<file path="src/rtl/svm_seq_mac_if.sv">
// Handshake and data bundle between the pairwise-class picker (master) and
// the sequential SVM multiply-accumulate engine (slave).
interface svm_seq_mac_if #(
    parameter int N_features   = 34,
    parameter int featureWidth = 4,
    parameter int weightWidth  = 8,
    parameter int biasWidth    = 16
);
    logic                               start;
    logic [featureWidth*N_features-1:0] features;
    logic [weightWidth*N_features-1:0]  weight;
    logic [biasWidth-1:0]               bia;
    logic                               stop;
    logic                               svmready;
    logic                               w_class;
    logic                               busy;

    modport master (
        output start, features, weight, bia, stop,
        input  svmready, w_class, busy
    );

    modport slave (
        input  start, features, weight, bia, stop,
        output svmready, w_class, busy
    );
endinterface

</file>
<file path="src/rtl/svm_seq_mac.sv">
// Sequential linear-SVM decision engine: one feature*weight product per cycle,
// then the bias, then a one-cycle svmready strobe carrying the sign of the score.
module svm_seq_mac #(
    parameter int N_features   = 34,
    parameter int featureWidth = 4,
    parameter int weightWidth  = 8,
    parameter int biasWidth    = 16,
    parameter int accWidth     = 20
) (
    input logic         clk,
    input logic         rst_n,
    svm_seq_mac_if.slave bus
);
    localparam int PROD_W = featureWidth + 1 + weightWidth;
    localparam int IDX_W  = (N_features > 1) ? $clog2(N_features) : 1;
    localparam logic [IDX_W-1:0] IDX_LAST = IDX_W'(N_features - 1);

    typedef enum logic [1:0] {
        S_IDLE = 2'd0,
        S_MAC  = 2'd1,
        S_BIAS = 2'd2,
        S_RESP = 2'd3
    } state_t;

    state_t                             state_q;
    logic [featureWidth*N_features-1:0] feat_q;
    logic signed [accWidth-1:0]         acc_q;
    logic [IDX_W-1:0]                   idx_q;
    logic                               svmready_q;
    logic                               w_class_q;
    logic                               busy_q;

    logic [featureWidth-1:0]            feat_s;
    logic [weightWidth-1:0]             wgt_s;
    logic signed [PROD_W-1:0]           feat_ext_s;
    logic signed [PROD_W-1:0]           wgt_ext_s;
    logic signed [PROD_W-1:0]           prod_s;
    logic signed [accWidth-1:0]         term_s;
    logic signed [accWidth-1:0]         bias_ext_s;
    logic signed [accWidth-1:0]         mac_sum_d;
    logic signed [accWidth-1:0]         bias_sum_d;
    logic                               score_pos_d;

    // Current lane product and the two candidate accumulator sums.
    always_comb begin
        feat_s      = feat_q[int'(idx_q)*featureWidth +: featureWidth];
        wgt_s       = bus.weight[int'(idx_q)*weightWidth +: weightWidth];
        // Feature is unsigned: a zero sign bit keeps it positive in the signed product.
        feat_ext_s  = {{(PROD_W-featureWidth){1'b0}}, feat_s};
        wgt_ext_s   = {{(PROD_W-weightWidth){wgt_s[weightWidth-1]}}, wgt_s};
        prod_s      = feat_ext_s * wgt_ext_s;
        term_s      = {{(accWidth-PROD_W){prod_s[PROD_W-1]}}, prod_s};
        bias_ext_s  = {{(accWidth-biasWidth){bus.bia[biasWidth-1]}}, bus.bia};
        mac_sum_d   = acc_q + term_s;
        bias_sum_d  = acc_q + bias_ext_s;
        score_pos_d = (!bias_sum_d[accWidth-1]) && (bias_sum_d != '0);
    end

    // Control FSM with datapath registers and registered outputs.
    always_ff @(posedge clk or negedge rst_n) begin
        if (!rst_n) begin
            state_q    <= S_IDLE;
            feat_q     <= '0;
            acc_q      <= '0;
            idx_q      <= '0;
            svmready_q <= 1'b0;
            w_class_q  <= 1'b0;
            busy_q     <= 1'b0;
        end else begin
            case (state_q)
                S_IDLE: begin
                    svmready_q <= 1'b0;
                    if (bus.start) begin
                        feat_q  <= bus.features;
                        acc_q   <= '0;
                        idx_q   <= '0;
                        busy_q  <= 1'b1;
                        state_q <= S_MAC;
                    end else begin
                        busy_q  <= 1'b0;
                    end
                end
                S_MAC: begin
                    svmready_q <= 1'b0;
                    busy_q     <= 1'b1;
                    acc_q      <= mac_sum_d;
                    if (idx_q == IDX_LAST) begin
                        state_q <= S_BIAS;
                    end else begin
                        idx_q   <= idx_q + IDX_W'(1);
                    end
                end
                S_BIAS: begin
                    acc_q      <= bias_sum_d;
                    w_class_q  <= score_pos_d;
                    svmready_q <= 1'b1;
                    busy_q     <= 1'b1;
                    state_q    <= S_RESP;
                end
                S_RESP: begin
                    svmready_q <= 1'b0;
                    if (bus.stop) begin
                        busy_q  <= 1'b0;
                        state_q <= S_IDLE;
                    end else begin
                        // Next pair of the picker reuses the latched feature vector.
                        acc_q   <= '0;
                        idx_q   <= '0;
                        busy_q  <= 1'b1;
                        state_q <= S_MAC;
                    end
                end
                default: begin
                    svmready_q <= 1'b0;
                    busy_q     <= 1'b0;
                    state_q    <= S_IDLE;
                end
            endcase
        end
    end

    assign bus.svmready = svmready_q;
    assign bus.w_class  = w_class_q;
    assign bus.busy     = busy_q;
endmodule

</file>
<file path="src/flat_wrapper.sv">
// flat-port wrapper written by rule: the top's interface ports become plain ports
module svm_seq_mac_flat 
#(
    parameter int N_features   = 34,
    parameter int featureWidth = 4,
    parameter int weightWidth  = 8,
    parameter int biasWidth    = 16,
    parameter int accWidth     = 20
)
  (clk, rst_n, bus_start, bus_features, bus_weight, bus_bia, bus_stop, bus_svmready, bus_w_class, bus_busy);
  svm_seq_mac_if #(.N_features(N_features), .featureWidth(featureWidth), .weightWidth(weightWidth), .biasWidth(biasWidth)) bus_i ();
  input logic clk;
  input logic rst_n;
  input wire logic [$bits(bus_i.start)-1:0] bus_start;
  input wire logic [$bits(bus_i.features)-1:0] bus_features;
  input wire logic [$bits(bus_i.weight)-1:0] bus_weight;
  input wire logic [$bits(bus_i.bia)-1:0] bus_bia;
  input wire logic [$bits(bus_i.stop)-1:0] bus_stop;
  output wire logic [$bits(bus_i.svmready)-1:0] bus_svmready;
  output wire logic [$bits(bus_i.w_class)-1:0] bus_w_class;
  output wire logic [$bits(bus_i.busy)-1:0] bus_busy;
  assign bus_i.start = bus_start;
  assign bus_i.features = bus_features;
  assign bus_i.weight = bus_weight;
  assign bus_i.bia = bus_bia;
  assign bus_i.stop = bus_stop;
  assign bus_svmready = bus_i.svmready;
  assign bus_w_class = bus_i.w_class;
  assign bus_busy = bus_i.busy;
  svm_seq_mac #(.N_features(N_features), .featureWidth(featureWidth), .weightWidth(weightWidth), .biasWidth(biasWidth), .accWidth(accWidth)) u_core (.clk(clk), .rst_n(rst_n), .bus(bus_i));
endmodule
</file>
<file path="config.mk">
export PLATFORM = ihp-sg13g2
export DESIGN_NAME = svm_seq_mac_flat
export DESIGN_NICKNAME = d
export VERILOG_FILES = /design/src/rtl/svm_seq_mac_if.sv /design/src/rtl/svm_seq_mac.sv /design/src/flat_wrapper.sv
export SDC_FILE = /design/constraint.sdc
export NUM_CORES = 1
export LEC_CHECK = 0
export BUFFER_PORTS_ARGS = -buffer_cell sg13g2_buf_4
export CAP_MARGIN = 10
export CELL_PAD_IN_SITES_DETAIL_PLACEMENT = 1
export CELL_PAD_IN_SITES_GLOBAL_PLACEMENT = 1
export CORE_MARGIN = 18
export CORE_UTILIZATION = 25
export CTS_CLUSTER_DIAMETER = 120
export DETAILED_ROUTE_END_ITERATION = 12
export GPL_TIMING_DRIVEN = 0
export PLACE_DENSITY = 0.52
export SLEW_MARGIN = 20
export SYNTH_ARGS = -nofsm -noshare
export SYNTH_HDL_FRONTEND = slang
export SYNTH_SLANG_ARGS = --single-unit
</file>
<file path="constraint.sdc">
create_clock -name clk -period 2.8 [get_ports clk]
set_input_delay 0.42 -clock clk [delete_from_list [all_inputs] [get_ports clk]]
set_output_delay 0.42 -clock clk [all_outputs]
set_load 0.02 [all_outputs]
</file>
==> metrics.sh, run 1 <==
STATUS='complete, but fails checks'
FAILED_CHECKS='max-fanout violations, negative setup slack'
LAYOUT-AREA-OVERHEAD-VS-SYNTH_PCT=44.2
WHS_PS=296
CLK_PIN_SLEW_WORST_PATHS_PS=30
FINAL_CELL_MIX='buf_4, buf_1, mux2_1'
RRSETUPSLACK_PS=-1170
VIA_PER_INST=6.43
N_FILL_CELL=7558
LAYOUT.CORE_UTILIZATION=0.362
END_KIND='register'
TAPCELL.INSERTED=0
GRT_SETUP_UNREPAIRED='true'
HOLD_BUFFERS=0
POSTSYNTHCELLCOUNT=1654
PLACEMENT.IO_BUFFERS=415
ROUTED_WIRELENGTH_MM=113
CRIT_PATH_MAX_INCR_DELAY_PS=280
DIE-WIDTH_UM=366
SYNTH-SEQ-CELLS=167
IO-PIN-COUNT=431
YOSYS_WARN_COUNT=1
ANTENNA_VIOLATING_NETS_POST_ROUTE=0
LAYOUT_COMMONEST_CELL='buf_4'
SYNTH.AVG_CELL_AREA_SQ_UM=16.4
SETUP_WS_PS=-1170
CRITICAL_PATH_BUF_INV_COUNT=13
LARGEST_NET_DEGREE_AT_THE_START_OF_GLOBAL_ROUTING=17
LAYOUT-DRIVE-GT1-SHARE=0.301
CRITPATHSLOWESTCELL='nand4_1'
LAYOUTNONFILLERINSTCOUNT=2407
CRITPATHKIND='register to register'
DRV_FANOUT=1
CRITICAL_PATH.MOST_COMMON_CELL='buf_16'
GRT_PASS1_WL_MM=155
FINALMAXSLEWVIOLATIONS=0
START_KIND='register'
CTSROOTBUFFERMASTER='buf_16'
STARTING_DENSITY_OF_THE_CORE=0.251
TRITONCTS_CLOCK_TREE='done'
ANTENNA-DIODE-COUNT=0
FINAL-SEQ-AREA_SQ_UM=8190
HTREE_NUM_LEVELS=5
CLOCK-SINKS=167
INSERTION_DELAY_PS=320
POST_SYNTH_NUM_CELL_TYPES=38
FINAL.MIN_CLOCK_PERIOD_PS=3970
CAP_VIOLATIONS=0
YS_SEQ_AREA_FRAC=0.301
FLOORPLAN.ROWS=87
SYN_NETS=2082
DIE_HEIGHT_UM=366
MAPPEDNETLISTAREA_SQ_UM=27200
GRT_PASS1_VIAS=17200
MULTIINPUTGATEAREA_SQ_UM=16700
GLOBALROUTE.TOTALOVERFLOW=0
DIE_AREA_SQ_UM=134000
ANTENNA_FOUND_INITIAL=1
DR_TOTAL_VIAS=15500
TIMING.FINAL.CRIT_SHARE=1.42
DETAILEDROUTE.FIRSTITERATIONVIOLATIONS=785
FINAL_NETS=2830
CP_TOP_FAMILY='buffers and inverters'
NUMBER_OF_DRC_VIOLATIONS_AFTER_DETAILED_ROUTING=0
POST-PLACE-CELLS=2197
AVGROUTEDWIREPERCELL_UM=46.8
REQUIRED_TIME_OF_THE_CRITICAL_PATH_PS=2980
FINALHOLDVIOLCOUNT=0
MAX-CLOCK-PATH-BUFFERS=3
DETAILED_PLACE_HPWL_MM=94.3
FINALSETUPTNS_PS=-15820
CRITPATHARRIVALTIME_PS=4150
GLOBALROUTETOTALUTIL=0.109
SETUP_VIOL=18
WORST_PIN_SLEW_PS=382
NUMCTSBUFFERS=49
SYNTH_LARGEST_AREA_CELL='dfrbpq_1'
MAX_FREQ_MHz=252
SLEW_HEADROOM=0.848
YOSYS.AREA.TOP_TYPE_SHARE=0.301
FINCLKSKEW_PS=12.5
FIRST_PASS_ITERS=7
MIN-DELAY-PATH-CLASS='primary input to register'
CRITICAL_PATH_PEAK_FANOUT=8
GP_CONGESTION=0.645
CORE_FOOTPRINT_SQ_UM=108000
LEADING_CELL_TYPES_BY_TOTAL_AREA_AFTER_SYNTHESIS='dfrbpq_1, mux2_1, mux4_1, o21ai_1, xnor2_1'
==> layer usage <==
metal,vias to the layer above,global-route usage,wire (um)
Metal1,7680,-,-
Metal2,7517,0.256,58000
Metal3,272,0.186,52400
Metal4,6,0.00145,2130
Metal5,-,0.000128,43
==> sequential cells by signal, summed over array words and instances, names as in the netlist <==
name                 count
u_core.acc_q            20
u_core.bus.busy          1
u_core.bus.svmready      1
u_core.bus.w_class       1
u_core.feat_q          136
u_core.idx_q             6
u_core.state_q           2
==> metrics by stage <==
step,worst slack (ps),instance area (sq um)
final,-1170,39200
after global placement,-1060,33400
after CTS,-1000,39000
after global routing,-1350,39200
after floorplan,-137,27300
after detailed placement,-3320,34300
==> area by class of cell <==
type / instances / area share
Multi-Input combinational cell: 1254 / 0.427
Timing Repair Buffer: 708 / 0.239
Sequential cell: 167 / 0.209
Buffer: 192 / 0.0640
Clock buffer: 49 / 0.0566
Inverter: 30 / 0.00439
Clock inverter: 7 / 0.000971
==> cells by family after synthesis <==
family | share of synthesized area
buf+inv | 0.0928
compound gates | 0.123
flops | 0.301
mux | 0.261
xor+xnor | 0.0523
simple gates | 0.170
==> worst paths after layout <==
kind                                                       end                     startpoint  cells past startpoint
max in group asynchronous        u_core.feat_q[39]$_DFFE_PN0P_                          rst_n                      6
worst min register to register   u_core.feat_q[62]$_DFFE_PN0P_  u_core.feat_q[62]$_DFFE_PN0P_                      1
min in group asynchronous        u_core.feat_q[78]$_DFFE_PN0P_                          rst_n                      2
worst max-delay path              u_core.acc_q[19]$_DFFE_PN0P_    u_core.idx_q[0]$_DFFE_PN0P_                     31
worst max register to register    u_core.acc_q[19]$_DFFE_PN0P_    u_core.idx_q[0]$_DFFE_PN0P_                     31
worst min-delay path            u_core.feat_q[125]$_DFFE_PN0P_              bus_features[125]                      2
==> synth_stat cells <==
master / instances
a21o_1: 38
a21oi_1: 75
a21oi_2: 9
a221oi_1: 28
a22oi_1: 36
and2_1: 43
and3_1: 7
and4_1: 5
buf_1: 122
buf_16: 9
buf_2: 33
buf_4: 17
buf_8: 22
dfrbpq_1: 167
inv_1: 28
inv_2: 2
mux2_1: 230
mux4_1: 77
nand2_1: 113
nand2_2: 3
nand2b_1: 30
nand2b_2: 2
nand3_1: 60
nand3b_1: 8
nand4_1: 24
nor2_1: 124
nor2_2: 3
nor2b_1: 12
nor3_1: 41
nor3_2: 3
nor4_1: 12
nor4_2: 2
o21ai_1: 137
or2_1: 16
or3_1: 12
or4_1: 6
xnor2_1: 71
xor2_1: 27
==> timing repair <==
| action | 4_1_cts | 5_1_grt |
|---|---|---|
| setup buffers | 156 | 59 |
| endpoints found under the hold margin | 0 | 0 |
| pin swaps | 78 | 58 |
| endpoints found under the setup margin | 24 | 19 |
| gates resized for setup | 218 | 33 |
Power of run 1 is not shown: default switching activity piles up to over one toggle a cycle in this logic, so the estimate is an artifact.
==> run 2: changes to the inputs <==
--- a/config.mk
+++ b/config.mk
@@ -15,6 +15,7 @@
 export DETAILED_ROUTE_END_ITERATION = 12
 export GPL_TIMING_DRIVEN = 0
 export PLACE_DENSITY = 0.52
+export RECOVER_POWER = 50
 export SLEW_MARGIN = 20
 export SYNTH_ARGS = -nofsm -noshare
 export SYNTH_HDL_FRONTEND = slang
==> metrics.sh, run 2 (same netlist as run 1, synthesis figures left out) <==
FINAL_NETS=2830  # unchanged
CRIT_PATH_MAX_INCR_DELAY_PS=270  # about the same
FIRST_PASS_ITERS=7  # unchanged
R2R_CELLS=31  # unchanged
INSERTION_DELAY_PS=320  # about the same
DETAILED_PLACE_HPWL_MM=94.3  # unchanged
DETAILEDPLACE.WORSTSLACK_PS=-3320  # unchanged
TAPCELL.INSERTED=0  # unchanged
GP_CONGESTION=0.645  # unchanged
LAYOUT-AREA-OVERHEAD-VS-SYNTH_PCT=44.1  # about the same
HOLD_START='bus_features[125]'
TOP_REGISTER='u_core.feat_q'
GLOBALROUTETOTALUTIL=0.109  # unchanged
R2R-START='u_core.idx_q[0]$_DFFE_PN0P_'
WORSTREG2REGEND='u_core.acc_q[19]$_DFFE_PN0P_'
CRITPATHKIND='register to register'
MIN-DELAY-PATH-CLASS='primary input to register'
LARGEST_REGISTERS='u_core.feat_q x136, u_core.acc_q x20, u_core.idx_q x6'
STATUS='complete, but fails checks'
SETUP_WS_PS=-1150  # +21.2 ps
TRITONCTS_CLOCK_TREE='done'
LAYOUT.CORE_UTILIZATION=0.362  # about the same
FINAL.MIN_CLOCK_PERIOD_PS=3950  # -21.2 ps
HOLDPATHEND='u_core.feat_q[125]$_DFFE_PN0P_'
CRITICAL_PATH_PEAK_FANOUT=8  # unchanged
NUMCTSBUFFERS=49  # unchanged
DIE_HEIGHT_UM=366  # unchanged
METAL4_WIRE_LENGTH_MM=2.45  # +15%
SLEW_HEADROOM=0.852  # +0.00442
WHS_PS=296  # -0.392 ps
MAXUSEDROUTINGLAYER='Metal5'
STARTING_DENSITY_OF_THE_CORE=0.251  # unchanged
IO-PIN-COUNT=431  # unchanged
GRT_PASS1_VIAS=17200  # unchanged
LARGEST_REGISTER_FF_COUNT=136  # unchanged
MAX_FREQ_MHz=253  # +0.54%
LAYOUT_COMMONEST_CELL='buf_4'
DETAIL_ROUTE.WIRELENGTH.METAL2_MM=57.7  # -0.55%
DETAILROUTE.WIRELENGTH.METAL3_MM=52.3  # -0.22%
ROUTED_WIRELENGTH_MM=113  # about the same
FINALHOLDVIOLCOUNT=0  # unchanged
FAILED_CHECKS='max-fanout violations, negative setup slack'
GRT_PASS1_WL_MM=155  # unchanged
FINAL_CELL_MIX='buf_4, buf_1, mux2_1'
DETAILEDROUTE.FIRSTITERATIONVIOLATIONS=791  # +0.76%
MAX-CLOCK-PATH-BUFFERS=3  # unchanged
DIE_AREA_SQ_UM=134000  # unchanged
LARGEST_NET_DEGREE_AT_THE_START_OF_GLOBAL_ROUTING=17  # unchanged
GLOBALROUTE.TOTALOVERFLOW=0  # unchanged
ANTENNA_VIOLATING_NETS_POST_ROUTE=0  # unchanged
CTSROOTBUFFERMASTER='buf_16'
FINCLKSKEW_PS=13.3  # +0.794 ps
DRV_FANOUT=1  # unchanged
SETUP_VIOL=18  # unchanged
FINALMAXSLEWVIOLATIONS=0  # unchanged
START_KIND='register'
DR_TOTAL_VIAS=15500  # +0.28%
DIE-WIDTH_UM=366  # unchanged
CLOCK-SINKS=167  # unchanged
LAYOUT-DRIVE-GT1-SHARE=0.299  # -0.00166
REQUIRED_TIME_OF_THE_CRITICAL_PATH_PS=2980  # about the same
NUMBER_OF_DRC_VIOLATIONS_AFTER_DETAILED_ROUTING=0  # unchanged
CLK_PIN_SLEW_WORST_PATHS_PS=30  # about the same
WORSTHOLDPATHCELLS=2  # unchanged
CRITICAL_PATH_BUF_INV_COUNT=13  # unchanged
ANTENNA_FOUND_INITIAL=1  # unchanged
GRT_SETUP_UNREPAIRED='true'
AVGROUTEDWIREPERCELL_UM=46.8  # about the same
CP_TOP_FAMILY='buffers and inverters'
TIMING.FINAL.CRIT_SHARE=1.41  # -0.00756
CRITICAL_PATH.MOST_COMMON_CELL='buf_16'
WORST_PIN_SLEW_PS=370  # -11.1 ps
CORE_FOOTPRINT_SQ_UM=108000  # unchanged
CRITPATHSLOWESTCELL='nand4_1'
END_KIND='register'
CAP_VIOLATIONS=0  # unchanged
VIA_PER_INST=6.45  # +0.28%
ANTENNA-DIODE-COUNT=0  # unchanged
HTREE_NUM_LEVELS=5  # unchanged
CRITPATHARRIVALTIME_PS=4130  # -20 ps
PLACEMENT.IO_BUFFERS=415  # unchanged
FLOORPLAN.ROWS=87  # unchanged
RRSETUPSLACK_PS=-1150  # +20 ps
FINALSETUPTNS_PS=-15550  # +273 ps
-- run 2: cell count changes in the layout (fill, tap and decap cells not counted) --
cell / previous run / this run
buf_1: 305 / 309
buf_4: 445 / 441
-- run 2: how the worst max path moves through the flow --
| stage | from | endpoint | slack [ps] | cells past startpoint |
|---|---|---|---|---|
| 4_1_cts | u_core.idx_q[0]$_DFFE_PN0P_ | u_core.acc_q[18]$_DFFE_PN0P_ | -1000 | 28 |
| 6_report | u_core.idx_q[0]$_DFFE_PN0P_ | u_core.acc_q[19]$_DFFE_PN0P_ | -1150 | 31 |
| 2_1_floorplan | bus_weight[56] | u_core.acc_q[12]$_DFFE_PN0P_ | -140 | 20 |
| 3_3_place_gp | u_core.idx_q[0]$_DFFE_PN0P_ | u_core.acc_q[18]$_DFFE_PN0P_ | -1060 | 22 |
| 5_1_grt | u_core.idx_q[0]$_DFFE_PN0P_ | u_core.acc_q[18]$_DFFE_PN0P_ | -1350 | 28 |
| 3_5_place_dp | u_core.idx_q[0]$_DFFE_PN0P_ | u_core.acc_q[18]$_DFFE_PN0P_ | -3320 | 29 |
-- run 2: per-layer routing --
layer | vias to the layer above | global-route usage
Metal2 | 7521 | 0.256
Metal1 | 7677 | -
Metal3 | 308 | 0.186
Metal4 | 13 | 0.00145
Metal5 | - | 0.000128
-- run 2: cell type report --
type                            count  area, sq um
Buffer                            192         2510
Clock inverter                      7         38.1
Inverter                           30          172
Multi-Input combinational cell   1254        16700
Sequential cell                   167         8190
Timing Repair Buffer              708         9340
Fill cell                        7561        69100
Clock buffer                       49         2220
-- run 2: per-stage QoR --
stage,area (sq um),instances
after floorplan,27300,1654
after global placement,33400,2069
after detailed placement,34300,2197
after CTS,39000,2394
after global routing,39200,2407
final,39200,2407
-- run 2: worst reg2reg max path: cells and delay by family (launching register included) --
kind	cells	stage delay, ps
AO/OA/AOI/OAI	7	1020
XOR/XNOR	3	370
buffers and inverters	13	1090
flip-flops	1	210
multiplexers	1	230
AND/OR/NAND/NOR	7	900
-- run 2: repair_timing --
item | 4_1_cts | 5_1_grt
resized for setup | 218 | 33
setup buffers | 156 | 59
endpoints found under the setup margin | 24 | 19
pin swaps | 78 | 58
hold buffers | 0 | 0
Power of run 2 is left out for the same reason.
==> run 3: changes to the inputs <==
==> constraint.sdc (replaced) <==
create_clock -name clk -period 3.3 [get_ports clk]
set_input_delay 0.495 -clock clk [delete_from_list [all_inputs] [get_ports clk]]
set_output_delay 0.495 -clock clk [all_outputs]
set_load 0.02 [all_outputs]
==> metrics.sh, run 3 (same netlist as run 1, synthesis figures left out) <==
VIA_PER_INST=6.37  # -1.1%
MIN-DELAY-PATH-CLASS='register to register'
TOP_REGISTER='u_core.feat_q'
R2R_CELLS=39  # +26%
TIMING.FINAL.CRIT_SHARE=1.15  # -0.264
FIRST_PASS_ITERS=5  # -2
FINALSETUPTNS_PS=-4460  # +11090 ps
GRT_SETUP_UNREPAIRED='true'
MAX_FREQ_MHz=264  # +4.3%
MAXUSEDROUTINGLAYER='Metal5'
CORE_FOOTPRINT_SQ_UM=108000  # unchanged
START_KIND='register'
GP_CONGESTION=0.637  # -1.3%
STATUS='complete, but fails checks'
GLOBALROUTETOTALUTIL=0.107  # -0.00235
END_KIND='register'
CRITPATHKIND='register to register'
LARGEST_REGISTERS='u_core.feat_q x136, u_core.acc_q x20, u_core.idx_q x6'
CLK_PIN_SLEW_WORST_PATHS_PS=30  # about the same
LARGEST_NET_DEGREE_AT_THE_START_OF_GLOBAL_ROUTING=17  # unchanged
PLACED_AREA_SQ_UM=34200  # -0.33%
CRITPATHSLOWESTCELL='dfrbpq_2'
NUMCTSBUFFERS=49  # unchanged
ANTENNA-DIODE-COUNT=0  # unchanged
FINAL_CELL_MIX='buf_4, buf_1, mux2_1'
CTSROOTBUFFERMASTER='buf_16'
FLOORPLAN.ROWS=87  # unchanged
DETAIL_ROUTE.WIRELENGTH.METAL2_MM=55.7  # -3.5%
SETUP_WS_PS=-485  # +664 ps
DR_TOTAL_VIAS=15100  # -2.4%
FAILED_CHECKS='max-fanout violations, negative setup slack'
LAYOUT-AREA-OVERHEAD-VS-SYNTH_PCT=41.7
WORSTREG2REGEND='u_core.acc_q[19]$_DFFE_PN0P_'
STARTING_DENSITY_OF_THE_CORE=0.251  # unchanged
INSERTION_DELAY_PS=330  # about the same
MULTIINPUTGATEAREA_SQ_UM=16600  # -0.56%
METAL4_WIRE_LENGTH_MM=2.04  # -17%
TRITONCTS_CLOCK_TREE='done'
DIE-WIDTH_UM=366  # unchanged
GRT_PASS1_WL_MM=152  # -2.3%
DIE_HEIGHT_UM=366  # unchanged
WORST_PIN_SLEW_PS=375  # +4.68 ps
AVGROUTEDWIREPERCELL_UM=46.5  # -0.54%
DETAILROUTE.WIRELENGTH.METAL3_MM=52.7  # +0.76%
GLOBALROUTE.TOTALOVERFLOW=0  # unchanged
FINAL.MIN_CLOCK_PERIOD_PS=3790  # -164 ps
FINAL-SEQ-AREA_SQ_UM=8180  # about the same
CAP_VIOLATIONS=0  # unchanged
ROUTED_WIRELENGTH_MM=110  # -1.9%
SLEW_HEADROOM=0.850  # -0.00187
N_FILL_CELL=7582  # +0.28%
ANTENNA_FOUND_INITIAL=0  # -1
FINALHOLDVIOLCOUNT=0  # unchanged
FINALMAXSLEWVIOLATIONS=0  # unchanged
CRIT_PATH_MAX_INCR_DELAY_PS=200  # -70 ps
FINAL_NETS=2798  # -1.1%
CRITICAL_PATH.MOST_COMMON_CELL='buf_1'
CRITICAL_PATH_PEAK_FANOUT=8  # unchanged
MAX-CLOCK-PATH-BUFFERS=3  # unchanged
LARGEST_REGISTER_FF_COUNT=136  # unchanged
CP_TOP_FAMILY='buffers and inverters'
R2R-START='u_core.idx_q[1]$_DFFE_PN0P_'
PLACEMENT.IO_BUFFERS=415  # unchanged
WORSTHOLDPATHCELLS=1  # -1
HOLDPATHEND='u_core.feat_q[42]$_DFFE_PN0P_'
TAPCELL.INSERTED=0  # unchanged
REQUIRED_TIME_OF_THE_CRITICAL_PATH_PS=3480  # +500 ps
RRSETUPSLACK_PS=-490  # +660 ps
IO-PIN-COUNT=431  # unchanged
DETAILED_PLACE_HPWL_MM=93.3  # -1.1%
HOLD_BUFFERS=0  # unchanged
DIE_AREA_SQ_UM=134000  # unchanged
LAYOUT-DRIVE-GT1-SHARE=0.291  # -0.00860
FINCLKSKEW_PS=36.8  # +23.5 ps
DETAILEDROUTE.FIRSTITERATIONVIOLATIONS=733  # -7.3%
NUMBER_OF_DRC_VIOLATIONS_AFTER_DETAILED_ROUTING=0  # unchanged
FINAL_DESIGN_AREA_NO_FILL_SQ_UM=38600  # -1.7%
HTREE_NUM_LEVELS=5  # unchanged
GRT_PASS1_VIAS=16800  # -2.3%
DRV_FANOUT=1  # unchanged
LAYOUT_COMMONEST_CELL='buf_4'
CLOCK-SINKS=167  # unchanged
CRITICAL_PATH_BUF_INV_COUNT=29  # +16
HOLD_START='u_core.feat_q[42]$_DFFE_PN0P_'
CRITPATHARRIVALTIME_PS=3970  # -160 ps
ANTENNA_VIOLATING_NETS_POST_ROUTE=0  # unchanged
SETUP_VIOL=14  # -4
==> run 3: changes by cell type in the layout (fill, tap and decap cells not counted), sizes merged <==
cell / change
buf: -33
dlygate4sd2: +1
==> run 3: cell type report <==
type	count	area share
Multi-Input combinational cell	1254	0.432
Buffer	196	0.0626
Sequential cell	167	0.212
Clock buffer	49	0.0576
Inverter	30	0.00442
Timing Repair Buffer	672	0.230
Clock inverter	7	0.000988
==> run 3: repair_timing <==
item,CTS,global route
endpoints found under the setup margin,21,16
pin swaps,75,55
hold endpoints to repair,0,0
setup buffers,104,24
gates resized for setup,167,29
==> run 3: per-stage QoR <==
step                      hold slack [ps]  worst slack, ps  utilization  instances
after floorplan                       297              244            -       1654
after global placement                308             -630        0.307       2069
after detailed placement              311            -3010        0.316       2200
after CTS                             269             -417        0.354       2355
after global routing                  232             -626        0.356       2375
final                                 313             -485        0.356       2375
==> run 3: routing by layer <==
layer,global-route usage,up-vias
Metal2,0.245,7325
Metal5,0,-
Metal4,0.00176,2
Metal3,0.186,227
Metal1,-,7586
==> run 3: worst max path at each step <==
stage	startpoint	end	slack [ps]	cells past startpoint
after floorplan	bus_weight[56]	u_core.acc_q[12]$_DFFE_PN0P_	240	20
after global placement	bus_weight[217]	u_core.acc_q[19]$_DFFE_PN0P_	-630	21
after detailed placement	u_core.idx_q[0]$_DFFE_PN0P_	u_core.acc_q[18]$_DFFE_PN0P_	-3010	31
after CTS	u_core.idx_q[0]$_DFFE_PN0P_	u_core.acc_q[18]$_DFFE_PN0P_	-420	28
after global routing	u_core.idx_q[0]$_DFFE_PN0P_	u_core.acc_q[18]$_DFFE_PN0P_	-630	28
final	u_core.idx_q[1]$_DFFE_PN0P_	u_core.acc_q[19]$_DFFE_PN0P_	-490	39
Power of run 3 is left out for the same reason.
